File: src/rtl/fir_interpolator.sv
// rtl/fir_interpolator.sv - polyphase interpolating FIR with one time-shared MAC
module fir_interpolator #(
    parameter int INPUT_WIDTH  = 16,
    parameter int COEFF_WIDTH  = 8,
    parameter int OUTPUT_WIDTH = 26,
    parameter int INTERP       = 4,
    parameter int NUM_TAPS     = 32,
    parameter logic signed [COEFF_WIDTH-1:0] COEFFS [NUM_TAPS] = '{default: COEFF_WIDTH'(1)}
) (
    input  logic                                     clk,
    input  logic                                     rst,
    input  logic                                     valid_in,
    output logic                                     ready_in,
    input  logic signed [INPUT_WIDTH-1:0]            din,
    output logic                                     valid_out,
    input  logic                                     ready_out,
    output logic signed [OUTPUT_WIDTH-1:0]           dout,
    output logic [(INTERP > 2 ? $clog2(INTERP) : 1)-1:0] phase_out,
    output logic                                     last_out
);
    localparam int P     = NUM_TAPS / INTERP;
    localparam int PW    = (INTERP > 2) ? $clog2(INTERP) : 1;
    localparam int TW    = (P > 1) ? $clog2(P) : 1;
    localparam int CW    = (NUM_TAPS > 1) ? $clog2(NUM_TAPS) : 1;
    localparam int ACC_W = INPUT_WIDTH + COEFF_WIDTH + $clog2(P);

    typedef enum logic [1:0] {S_IDLE, S_MAC, S_OUT} state_t;

    state_t                          r_state;
    state_t                          w_state_next;
    logic [TW-1:0]                   r_tap;
    logic [PW-1:0]                   r_phase;
    logic signed [INPUT_WIDTH-1:0]   r_dl [P];
    logic signed [ACC_W-1:0]         r_acc;
    logic signed [OUTPUT_WIDTH-1:0]  r_dout;
    logic [PW-1:0]                   r_phase_out;
    logic                            r_last;
    logic                            r_valid;
    logic                            r_ready;

    logic                            w_accept;
    logic                            w_last_tap;
    logic                            w_last_phase;
    logic [CW-1:0]                   w_cidx;
    logic signed [COEFF_WIDTH-1:0]   w_coeff;
    logic signed [INPUT_WIDTH-1:0]   w_x;
    logic signed [ACC_W-1:0]         w_prod;
    logic signed [ACC_W-1:0]         w_sum;
    logic signed [OUTPUT_WIDTH-1:0]  w_scaled;

    assign w_last_tap   = (r_tap == TW'(P - 1));
    assign w_last_phase = (r_phase == PW'(INTERP - 1));
    // Phase k uses every INTERP-th prototype coefficient starting at k.
    assign w_cidx       = CW'(int'(r_tap) * INTERP + int'(r_phase));
    assign w_coeff      = COEFFS[w_cidx];
    assign w_x          = r_dl[r_tap];
    assign w_prod       = ACC_W'(w_x) * ACC_W'(w_coeff);
    assign w_sum        = (r_tap == '0) ? w_prod : r_acc + w_prod;

    // Keep the top OUTPUT_WIDTH bits of the sum, or sign-extend when the output is wider.
    generate
        if (OUTPUT_WIDTH <= ACC_W) begin : g_trunc
            assign w_scaled = w_sum[ACC_W-1 -: OUTPUT_WIDTH];
        end else begin : g_ext
            assign w_scaled = OUTPUT_WIDTH'(w_sum);
        end
    endgenerate

    assign ready_in  = r_ready;
    assign valid_out = r_valid;
    assign dout      = r_dout;
    assign phase_out = r_phase_out;
    assign last_out  = r_last;

    // State register.
    always_ff @(posedge clk) begin
        if (rst) begin
            r_state <= S_IDLE;
        end else begin
            r_state <= w_state_next;
        end
    end

    // Next-state logic; an input is taken only while ready_in is already high.
    always_comb begin
        w_state_next = r_state;
        w_accept     = 1'b0;
        case (r_state)
            S_IDLE: begin
                if (r_ready && valid_in) begin
                    w_accept     = 1'b1;
                    w_state_next = S_MAC;
                end
            end
            S_MAC: begin
                if (w_last_tap) begin
                    w_state_next = S_OUT;
                end
            end
            S_OUT: begin
                if (ready_out) begin
                    w_state_next = w_last_phase ? S_IDLE : S_MAC;
                end
            end
            default: w_state_next = S_IDLE;
        endcase
    end

    // Delay line, MAC accumulator, counters and the held output register.
    always_ff @(posedge clk) begin
        if (rst) begin
            for (int i = 0; i < P; i++) begin
                r_dl[i] <= '0;
            end
            r_acc       <= '0;
            r_tap       <= '0;
            r_phase     <= '0;
            r_dout      <= '0;
            r_phase_out <= '0;
            r_last      <= 1'b0;
            r_valid     <= 1'b0;
            r_ready     <= 1'b0;
        end else begin
            r_ready <= (w_state_next == S_IDLE);
            if (w_accept) begin
                r_dl[0] <= din;
                for (int i = P - 1; i > 0; i--) begin
                    r_dl[i] <= r_dl[i-1];
                end
                r_tap   <= '0;
                r_phase <= '0;
            end
            if (r_state == S_MAC) begin
                r_acc <= w_sum;
                if (w_last_tap) begin
                    r_dout      <= w_scaled;
                    r_phase_out <= r_phase;
                    r_last      <= w_last_phase;
                    r_valid     <= 1'b1;
                end else begin
                    r_tap <= r_tap + TW'(1);
                end
            end
            if (r_state == S_OUT && ready_out) begin
                r_valid <= 1'b0;
                if (!w_last_phase) begin
                    r_phase <= r_phase + PW'(1);
                    r_tap   <= '0;
                end
            end
        end
    end
endmodule

File: config.mk
export PLATFORM = ihp-sg13g2
export DESIGN_NAME = fir_interpolator
export DESIGN_NICKNAME = d
export VERILOG_FILES = /design/src/rtl/fir_interpolator.sv
export SDC_FILE = /design/constraint.sdc
export NUM_CORES = 1
export LEC_CHECK = 0
export BUFFER_PORTS_ARGS = -buffer_cell sg13g2_buf_4
export CAP_MARGIN = 25
export CORE_MARGIN = 20
export CORE_UTILIZATION = 40
export CTS_BUF_LIST = sg13g2_buf_4 sg13g2_buf_8 sg13g2_buf_16
export DETAILED_ROUTE_END_ITERATION = 8
export HOLD_SLACK_MARGIN = 0.03
export PLACE_DENSITY = 0.66
export REMOVE_ABC_BUFFERS = 1
export SKIP_CTS_REPAIR_TIMING = 1
export SYNTH_ARGS = -nofsm -noshare
export SYNTH_HDL_FRONTEND = slang
export SYNTH_SLANG_ARGS = --single-unit
File: constraint.sdc
create_clock -name clk -period 6.9 [get_ports clk]
set_input_delay 0.69 -clock clk [delete_from_list [all_inputs] [get_ports clk]]
set_output_delay 0.69 -clock clk [all_outputs]
set_load 0.005 [all_outputs]
==> results of run 1 <==
==> through the flow <==
step | util (%) | setup WS [ps] | hold slack, ps | total power, mW | cells
5_1_grt | 48.0 | 3510 | 314 | 2.83 | 1569
3_5_place_dp | 44.9 | 3820 | 292 | 1.72 | 1519
6_report | 48.0 | 3780 | 300 | 2.75 | 1569
4_1_cts | 48.0 | 3790 | 300 | 2.76 | 1569
3_3_place_gp | 44.9 | 3930 | 287 | 1.72 | 1519
2_1_floorplan | - | 3470 | 271 | 1.66 | 1345
==> power by group through the flow <==
stage	combinational [mW]	clock [mW]	sequential, mW
after floorplan	0.103	0	1.56
after global placement	0.165	0	1.56
after detailed placement	0.168	0	1.56
after CTS	0.168	1.05	1.54
after global routing	0.190	1.09	1.54
final	0.170	1.04	1.54
==> worst max-delay path, cell delays in order, from the launching register on <==
cell and delay (ps):
sg13g2_dfrbpq_1 250, sg13g2_buf_1 210, sg13g2_buf_1 250, sg13g2_buf_1 220
sg13g2_mux2_1 210, sg13g2_mux4_1 300, sg13g2_xnor2_1 130, sg13g2_nor3_1 160
sg13g2_and4_1 210, sg13g2_a221oi_1 100, sg13g2_a21oi_2 190, sg13g2_buf_1 220
sg13g2_nor4_1 100, sg13g2_nor4_1 230, sg13g2_a22oi_1 130, sg13g2_a21oi_1 90
==> flip-flops by register name (all words and copies together), names as in the netlist <==
name,cells
r_phase,2
r_state,2
ready_in,1
r_acc,27
dout,26
phase_out,2
r_tap,3
last_out,1
valid_out,1
r_dl,128
==> logic make-up (layout without fill, tap and decap cells) <==
family	after synthesis	in the layout
AND/OR/NAND/NOR	575	575
AO/OA/AOI/OAI	280	280
flip-flops	193	193
buffers and inverters	145	245
multiplexers	63	63
XOR/XNOR	20	20
other	1	193
==> routing by layer <==
layer   GRT usage (%)  vias to the layer above  part of all wire [%]
Metal1              -                     4959                     -
Metal2           17.8                     4232                    52
Metal3           12.0                      152                    45
Metal4          0.200                        0                   2.5
Metal5              0                        -                     0
==> synthesized netlist by cell type, drive strengths merged, types with 3 or more instances <==
cell type / instances
nor3: 34
a21oi: 183
mux2: 35
and3: 5
nand3: 32
nor2: 86
and4: 7
dfrbpq: 193
or2: 12
nor4: 21
and2: 18
nand4: 15
a221oi: 12
or3: 4
a21o: 14
nor2b: 6
or4: 7
o21ai: 56
mux4: 28
nand2b: 6
a22oi: 15
buf: 124
xor2: 3
xnor2: 17
inv: 21
nand2: 321
==> area by class of cell <==
| cell class | count | area share [%] |
|---|---|---|
| clock inverters | 1 | 0.0232 |
| clock buffers | 49 | 6.41 |
| multi-input cells | 938 | 39.9 |
| repair buffers | 174 | 6.92 |
| flip-flops and latches | 193 | 40.3 |
| tie cells | 193 | 5.97 |
| inverters | 21 | 0.487 |
==> worst paths after layout <==
check | from | cells after the start | endpoint | slack [ps]
max | r_tap[2] | 15 | r_acc[17] | 3780
min | dout[24] | 2 | dout[24] | 300
max reg2reg | r_tap[2] | 15 | r_acc[17] | 3780
min reg2reg | dout[24] | 2 | dout[24] | 300
==> flow_summary.ini, run 1 <==
[floorplan]
initial_core_util_pct = 40.9
die_area_um2 = 69600
floorplan.rows = 58
placeableCoreArea_um2 = 48900
chipHeight_um = 264
io_pins = 51
taps = 0
die_width_um = 264

[yosys]
synth.mux.area_fraction_pct = 8.51
synth_compound_gate_area_share_pct = 13.5
synth_simple_gate_area_share_pct = 23.4
post-synth-top-area-cell = sg13g2_dfrbpq_1
synth.lib_cells_used.distinct = 37
synth_top_cell_area_share_pct = 47.2
main_combinational_cell_family_by_area_after_synthesis = simple AND/OR/NAND/NOR gates
ys_top_cells_by_area = sg13g2_dfrbpq_1 47%, sg13g2_nand2_1 12%, sg13g2_a21oi_1 8.2%, sg13g2_mux4_1 5.3%, sg13g2_buf_1 3.9%
xor_xnor_fraction_of_synth_area_pct = 1.45
yosysWarningCount = 1
syn_area_um2 = 20000
postSynthAreaPerCell_um2 = 15.7
synth_cells = 1277
synth_ff_type = sg13g2_dfrbpq_1
postSynthRegisterBits = 193
synth_sequential_area_ratio_pct = 47.2

[place]
io_buffers = 50
placed_area_um2 = 22000
dp_hpwl_um = 29500
gpl.final_weighted_congestion = 0.475

[worst_setup_path]
critPathLaunchType = register
crit_path_end_kind = register
required_ps = 7150
worst-endpoint-arrival_ps = 3370
critical_path_class = register to register
crit_fanout = 8

[outcome]
failed_checks = max-fanout violations
status = finished, violations left

[grt]
wire_length_of_the_first_global_routing_pass_um = 61600
globalRouteOverflowTotal = 0
grt_pass1_vias = 9534
groute.usage.overall_pct = 7.34
grt_antenna_before_repair = 0
grt_max_degree = 17

[timing]
final_critical_path_time_including_i_o_delays_and_setup_ps = 3120
max_freq_mhz = 320
drv_fanout = 1
setup_violating_endpoint_count_in_the_final_report = 0
rsz_0062_raised_after_global_routing = false
post-route-period-util_pct = 45.3
slew_viol_final = 0
hold_viol = 0
tightestPinTransition_ps = 582
fin_setup_tns_ps = 0
fin_skew_ps = 6.01
timing.max_slew.rel_slack_pct = 76.8

[worst_hold_path]
worstHoldPathType = register to register

[power_and_ir_drop]
seq_power_share_pct = 56.1
power.share.switching_pct = 16.9
share_clk_of_total_power_pct = 37.7
irDropWorstVdd_uv = 4810
p_comb_share_pct = 6.2
power_density_nw_per_um2 = 117
power_leakage_nw = 1690
power.internal_mw = 2.28
power.net_switching_mw = 0.466

[route]
drt-initial-drc-count = 477
postRouteAntennaNets = 0
drt_first_pass_iters = 4
sum_of_metal3_wire_segment_lengths_after_detailed_routing_um = 17300
routed-via-count = 9343
vias_per_cell = 5.95
drc = 0
routed_wl_metal4_um = 960
wl_metal2_um = 20000
route.final.wire_length_um = 38300
drt-wirelength-per-cell_um = 24.4

[final_layout]
register_area_um2 = 9450
antenna-diode-count = 0
multi_input_area_um2 = 9370
filler_cell_count = 2893
postLayoutCellArea_um2 = 23500
drive_gt1_share_pct = 6.76
layout.cells.most_common_list = 320 x sg13g2_nand2_1, 193 x sg13g2_dfrbpq_1, 193 x sg13g2_tiehi
layout_commonest_cell = sg13g2_nand2_1
number_of_nets_at_the_end_of_the_flow = 1590
area_growth_pct = 17.2

[clock_network]
clkSlewWorstSetupHoldPaths_ps = 30
clockRootBuffer = sg13g2_buf_8
clock_tree_from_tritoncts = done
cts_num_sinks = 193
htree_num_levels = 5
numCtsBuffers = 49
worstSkewPairLatency_ps = 370
cts.path.max_buffers = 3

[flow_run]
maxCapViolCount = 0
(Power assumes the default switching activity.)
==> run 2: changes to the inputs <==
Settings changed: PLACE_DENSITY 0.66 to 0.68.
Clock period 6.9 ns to 2.7 ns, I/O delays scaled along.
==> flow_summary.ini, run 2 (same netlist as run 1, synthesis figures left out) <==
[outcome]
status = finished, violations left
failed_checks = max-fanout violations

[timing]
slew_viol_final = 0
rsz_0062_raised_after_global_routing = false
timing.max_slew.rel_slack_pct = 77.1
max_freq_mhz = 401
post-route-period-util_pct = 92.5
final_critical_path_time_including_i_o_delays_and_setup_ps = 2500
setup_violating_endpoint_count_in_the_final_report = 0
tightestPinTransition_ps = 574
hold_viol = 0
fin_setup_tns_ps = 0
fin_skew_ps = 8.66
drv_fanout = 1

[grt]
grt_antenna_before_repair = 0
grt_max_degree = 17
wire_length_of_the_first_global_routing_pass_um = 61700
groute.usage.overall_pct = 7.37
globalRouteOverflowTotal = 0
grt_pass1_vias = 9695

[floorplan]
chipHeight_um = 264
taps = 0
floorplan.rows = 58
die_width_um = 264
die_area_um2 = 69600
initial_core_util_pct = 40.9
io_pins = 51
placeableCoreArea_um2 = 48900

[worst_setup_path]
worst-endpoint-arrival_ps = 2730
worst_path_cell_chain = buf_2 > mux2_1 > mux4_1 > a22oi_1 > o21ai_1 > and4_1 > nor3_1 > a21oi_2 > buf_1 > o21ai_1 > buf_2 > or3_1 > a22oi_1 > a221oi_1
crit_path_max_incr_delay_ps = 300
cpMaxStageDelayCell = sg13g2_mux4_1
cp_num_cells = 14
crit_path_end_kind = register
worst_r2r_path_depth = 14
critical_path.n_buffers_inverters = 3
critPathLaunchType = register
critical_path_class = register to register
crit_fanout = 7
required_ps = 2930
cp_top_family = compound AO/OA/AOI/OAI gates

[worst_hold_path]
timing.hold.worst_path_depth = 3
worstHoldPathType = primary input to register

[route]
routed_wl_metal4_um = 1300
sum_of_metal3_wire_segment_lengths_after_detailed_routing_um = 17600
wl_metal2_um = 19300
postRouteAntennaNets = 0
vias_per_cell = 6.04
drt-wirelength-per-cell_um = 24.0
drt-initial-drc-count = 523
routed-via-count = 9599
drc = 0
drt_first_pass_iters = 5
route.final.wire_length_um = 38200

[final_layout]
registers.top_by_ff_count = r_dl
antenna-diode-count = 0
postLayoutCellArea_um2 = 23700
drive_gt1_share_pct = 7.99
area_growth_pct = 18.6
layout_commonest_cell = sg13g2_nand2_1
filler_cell_count = 2790
largest_register_ff_count = 128
number_of_nets_at_the_end_of_the_flow = 1611
layout.cells.most_common_list = 320 x sg13g2_nand2_1, 193 x sg13g2_tiehi, 192 x sg13g2_dfrbpq_1

[power_and_ir_drop]
p_total_mw = 7.04
power_density_nw_per_um2 = 297
irDropWorstVdd_uv = 8510
power_leakage_nw = 1700

[clock_network]
cts.path.max_buffers = 3
clockRootBuffer = sg13g2_buf_8
worstSkewPairLatency_ps = 380
numCtsBuffers = 49
clkSlewWorstSetupHoldPaths_ps = 30
clock_tree_from_tritoncts = done
cts_num_sinks = 193
htree_num_levels = 5

[place]
io_buffers = 50
placed_area_um2 = 22100
dp_hpwl_um = 29500
gpl.final_weighted_congestion = 0.483

[flow_run]
maxCapViolCount = 0
run 2: changes by cell type in the layout (fill, tap and decap cells not counted), moves of 2 or more:
cell                  before  now
sg13g2_buf_4              50   55
sg13g2_buf_1             124  126
sg13g2_buf_2               0   11
sg13g2_dlygate4sd3_1       0    2
run 2: tightest hold or removal path: cells and delay by family:
| kind | cells | cell delay (ps) |
|---|---|---|
| buffers and inverters | 1 | 60 |
| AND/OR/NAND/NOR | 1 | 30 |
| AO/OA/AOI/OAI | 1 | 40 |
run 2: layout make-up:
cell class                 count  area [um^2]  area share, %
inverter                      21          114          0.481
sequential                   193         9460           39.8
clock inverter                 1         5.44         0.0229
tie                          193         1400           5.90
multi-input combinational    938         9390           39.6
clock buffer                  49         1500           6.34
timing repair buffer         195         1870           7.87
run 2: layer usage:
layer | track usage, % | vias to the layer above | share of wire (%)
Metal3 | 12.3 | 239 | 46
Metal1 | - | 5002 | -
Metal2 | 17.7 | 4352 | 51
Metal5 | 0 | - | 0.0078
Metal4 | 0.0375 | 6 | 3.4
run 2: stage by stage:
| stage | instances | utilization, % | setup WS [ps] | hold WS, ps |
|---|---|---|---|---|
| floorplan | 1345 | - | -333 | 271 |
| detailed placement | 1531 | 45.1 | 45.7 | 284 |
| CTS | 1581 | 48.2 | 27.7 | 35.3 |
| global route | 1590 | 48.5 | 3.04 | 34.8 |
| finish | 1590 | 48.5 | 204 | 62.1 |
| global placement | 1531 | 45.1 | 147 | 287 |
run 2: power by group:
group	switching, mW	internal (mW)	total, mW
Combinational	0.277	0.165	0.442
Clock	0.894	1.76	2.66
Sequential	0.0268	3.92	3.95
run 2: worst paths after layout:
kind | to | slack (ps) | from
setup / recovery | r_acc[25] | 200 | r_tap[2]
hold / removal | r_dl[0][8] | 60 | din[8]
setup reg to reg | r_acc[25] | 200 | r_tap[2]
hold reg to reg | dout[24] | 290 | dout[24]
==> run 3: changes to the inputs <==
Settings changed: CORE_ASPECT_RATIO set to 0.75.
==> flow_summary.ini, run 3 (same netlist as run 1, synthesis figures left out) <==
[floorplan]
placeableCoreArea_um2 = 48700
floorplan.rows = 50
io_pins = 51
die_width_um = 298
taps = 0
initial_core_util_pct = 41.1
die_area_um2 = 69800
chipHeight_um = 234

[final_layout]
antenna-diode-count = 0
largest_register_ff_count = 128
filler_cell_count = 2794
postLayoutCoreUtil_pct = 49.0
layout.cells.most_common_list = 320 x sg13g2_nand2_1, 193 x sg13g2_tiehi, 192 x sg13g2_dfrbpq_1
drive_gt1_share_pct = 8.65
layout_commonest_cell = sg13g2_nand2_1
area_growth_pct = 19.3
number_of_nets_at_the_end_of_the_flow = 1617
registers.top_by_ff_count = r_dl

[clock_network]
worstSkewPairLatency_ps = 390
clock_tree_from_tritoncts = done
clockRootBuffer = sg13g2_buf_8
numCtsBuffers = 49
cts_num_sinks = 193
htree_num_levels = 5
cts.path.max_buffers = 3
clkSlewWorstSetupHoldPaths_ps = 30

[timing]
slew_viol_final = 0
drv_fanout = 1
max_freq_mhz = 393
tightestPinTransition_ps = 591
hold_viol = 0
fin_skew_ps = 13.8
whs_ps = 58.0
post-route-period-util_pct = 94.2
timing.max_slew.rel_slack_pct = 76.4
final_critical_path_time_including_i_o_delays_and_setup_ps = 2540
fin_setup_tns_ps = 0
post-route-worst-setup-slack_ps = 156
setup_violating_endpoint_count_in_the_final_report = 0

[route]
drt-initial-drc-count = 455
postRouteAntennaNets = 0
drt_first_pass_iters = 5
route.final.wire_length_um = 39300
drc = 0
drt-wirelength-per-cell_um = 24.6
vias_per_cell = 6.01
routed-via-count = 9596

[power_and_ir_drop]
power_leakage_nw = 1670
irDropWorstVdd_uv = 5970
p_total_mw = 7.05
power_density_nw_per_um2 = 295

[worst_setup_path]
required_ps = 2970
crit_fanout = 7
critPathLaunchType = register
cpMaxStageDelayCell = sg13g2_mux4_1
critical_path.n_buffers_inverters = 2
crit_path_max_incr_delay_ps = 270
worst_r2r_path_depth = 13
worst_path_cell_chain = buf_8 > buf_2 > mux2_1 > mux4_1 > a22oi_1 > o21ai_1 > and4_1 > or3_1 > nor4_1 > nor3_1 > o21ai_1 > mux4_1 > a21oi_1
critical_path_class = register to register
cp_num_cells = 13
crit_path_end_kind = register
cp_top_family = multiplexers
worst-endpoint-arrival_ps = 2810

[place]
io_buffers = 50
gpl.final_weighted_congestion = 0.478
dp_worst_setup_slack_ps = 33.6
dp_hpwl_um = 30000

[outcome]
failed_checks = max-fanout violations
status = finished, violations left

[grt]
grt_max_degree = 17
grt_antenna_before_repair = 0
wire_length_of_the_first_global_routing_pass_um = 62000
globalRouteOverflowTotal = 0
groute.usage.overall_pct = 7.36
grt_pass1_vias = 9741

[worst_hold_path]
timing.hold.worst_path_depth = 3
worstHoldPathType = primary input to register

[flow_run]
maxCapViolCount = 0
run 3: cell types whose count changed in the layout (fill, tap and decap cells not counted), moves of 2 or more:
cell / previous run / this run
sg13g2_nor4_1: 19 / 17
sg13g2_buf_8: 34 / 37
sg13g2_buf_2: 11 / 15
sg13g2_nor4_2: 2 / 4
run 3: power by group:
part	internal, mW	switching, mW	total (mW)
clock network	1.76	0.898	2.66
logic	0.167	0.278	0.445
registers	3.92	0.0283	3.95
total	5.85	1.20	7.05
run 3: cell type report:
class | instances | area (um^2) | share of cell area, %
Timing Repair Buffer | 201 | 1970 | 8.25
Multi-Input combinational cell | 938 | 9430 | 39.5
Clock buffer | 49 | 1500 | 6.30
Sequential cell | 193 | 9460 | 39.6
Inverter | 21 | 114 | 0.479
Clock inverter | 1 | 5.44 | 0.0228
Tie cell | 193 | 1400 | 5.86
run 3: final timing paths:
kind,startpoint,endpoint,slack (ps)
setup / recovery,r_tap[2],r_acc[13],160
hold / removal,din[12],r_dl[0][12],60
setup reg to reg,r_tap[2],r_acc[13],160
hold reg to reg,r_dl[7][5],r_dl[7][5],300
run 3: per-layer routing:
metal,wire [um],GRT usage [%]
Metal5,36,0
Metal4,1180,0.216
Metal3,18600,12.8
Metal2,19400,16.8
run 3: per-stage QoR:
| step | instance area (um^2) | instances |
|---|---|---|
| finish | 23900 | 1596 |
| global route | 23900 | 1596 |
| CTS | 23700 | 1587 |
| detailed placement | 22200 | 1537 |
| global placement | 22200 | 1537 |
| floorplan | 20300 | 1345 |
run 3: worst min-delay path, delay by kind of cell:
kind                   cells  cell delay (ps)
and+or+nand+nor            1               30
buffers and inverters      1               60
AOI/OAI and AO/OA          1               50
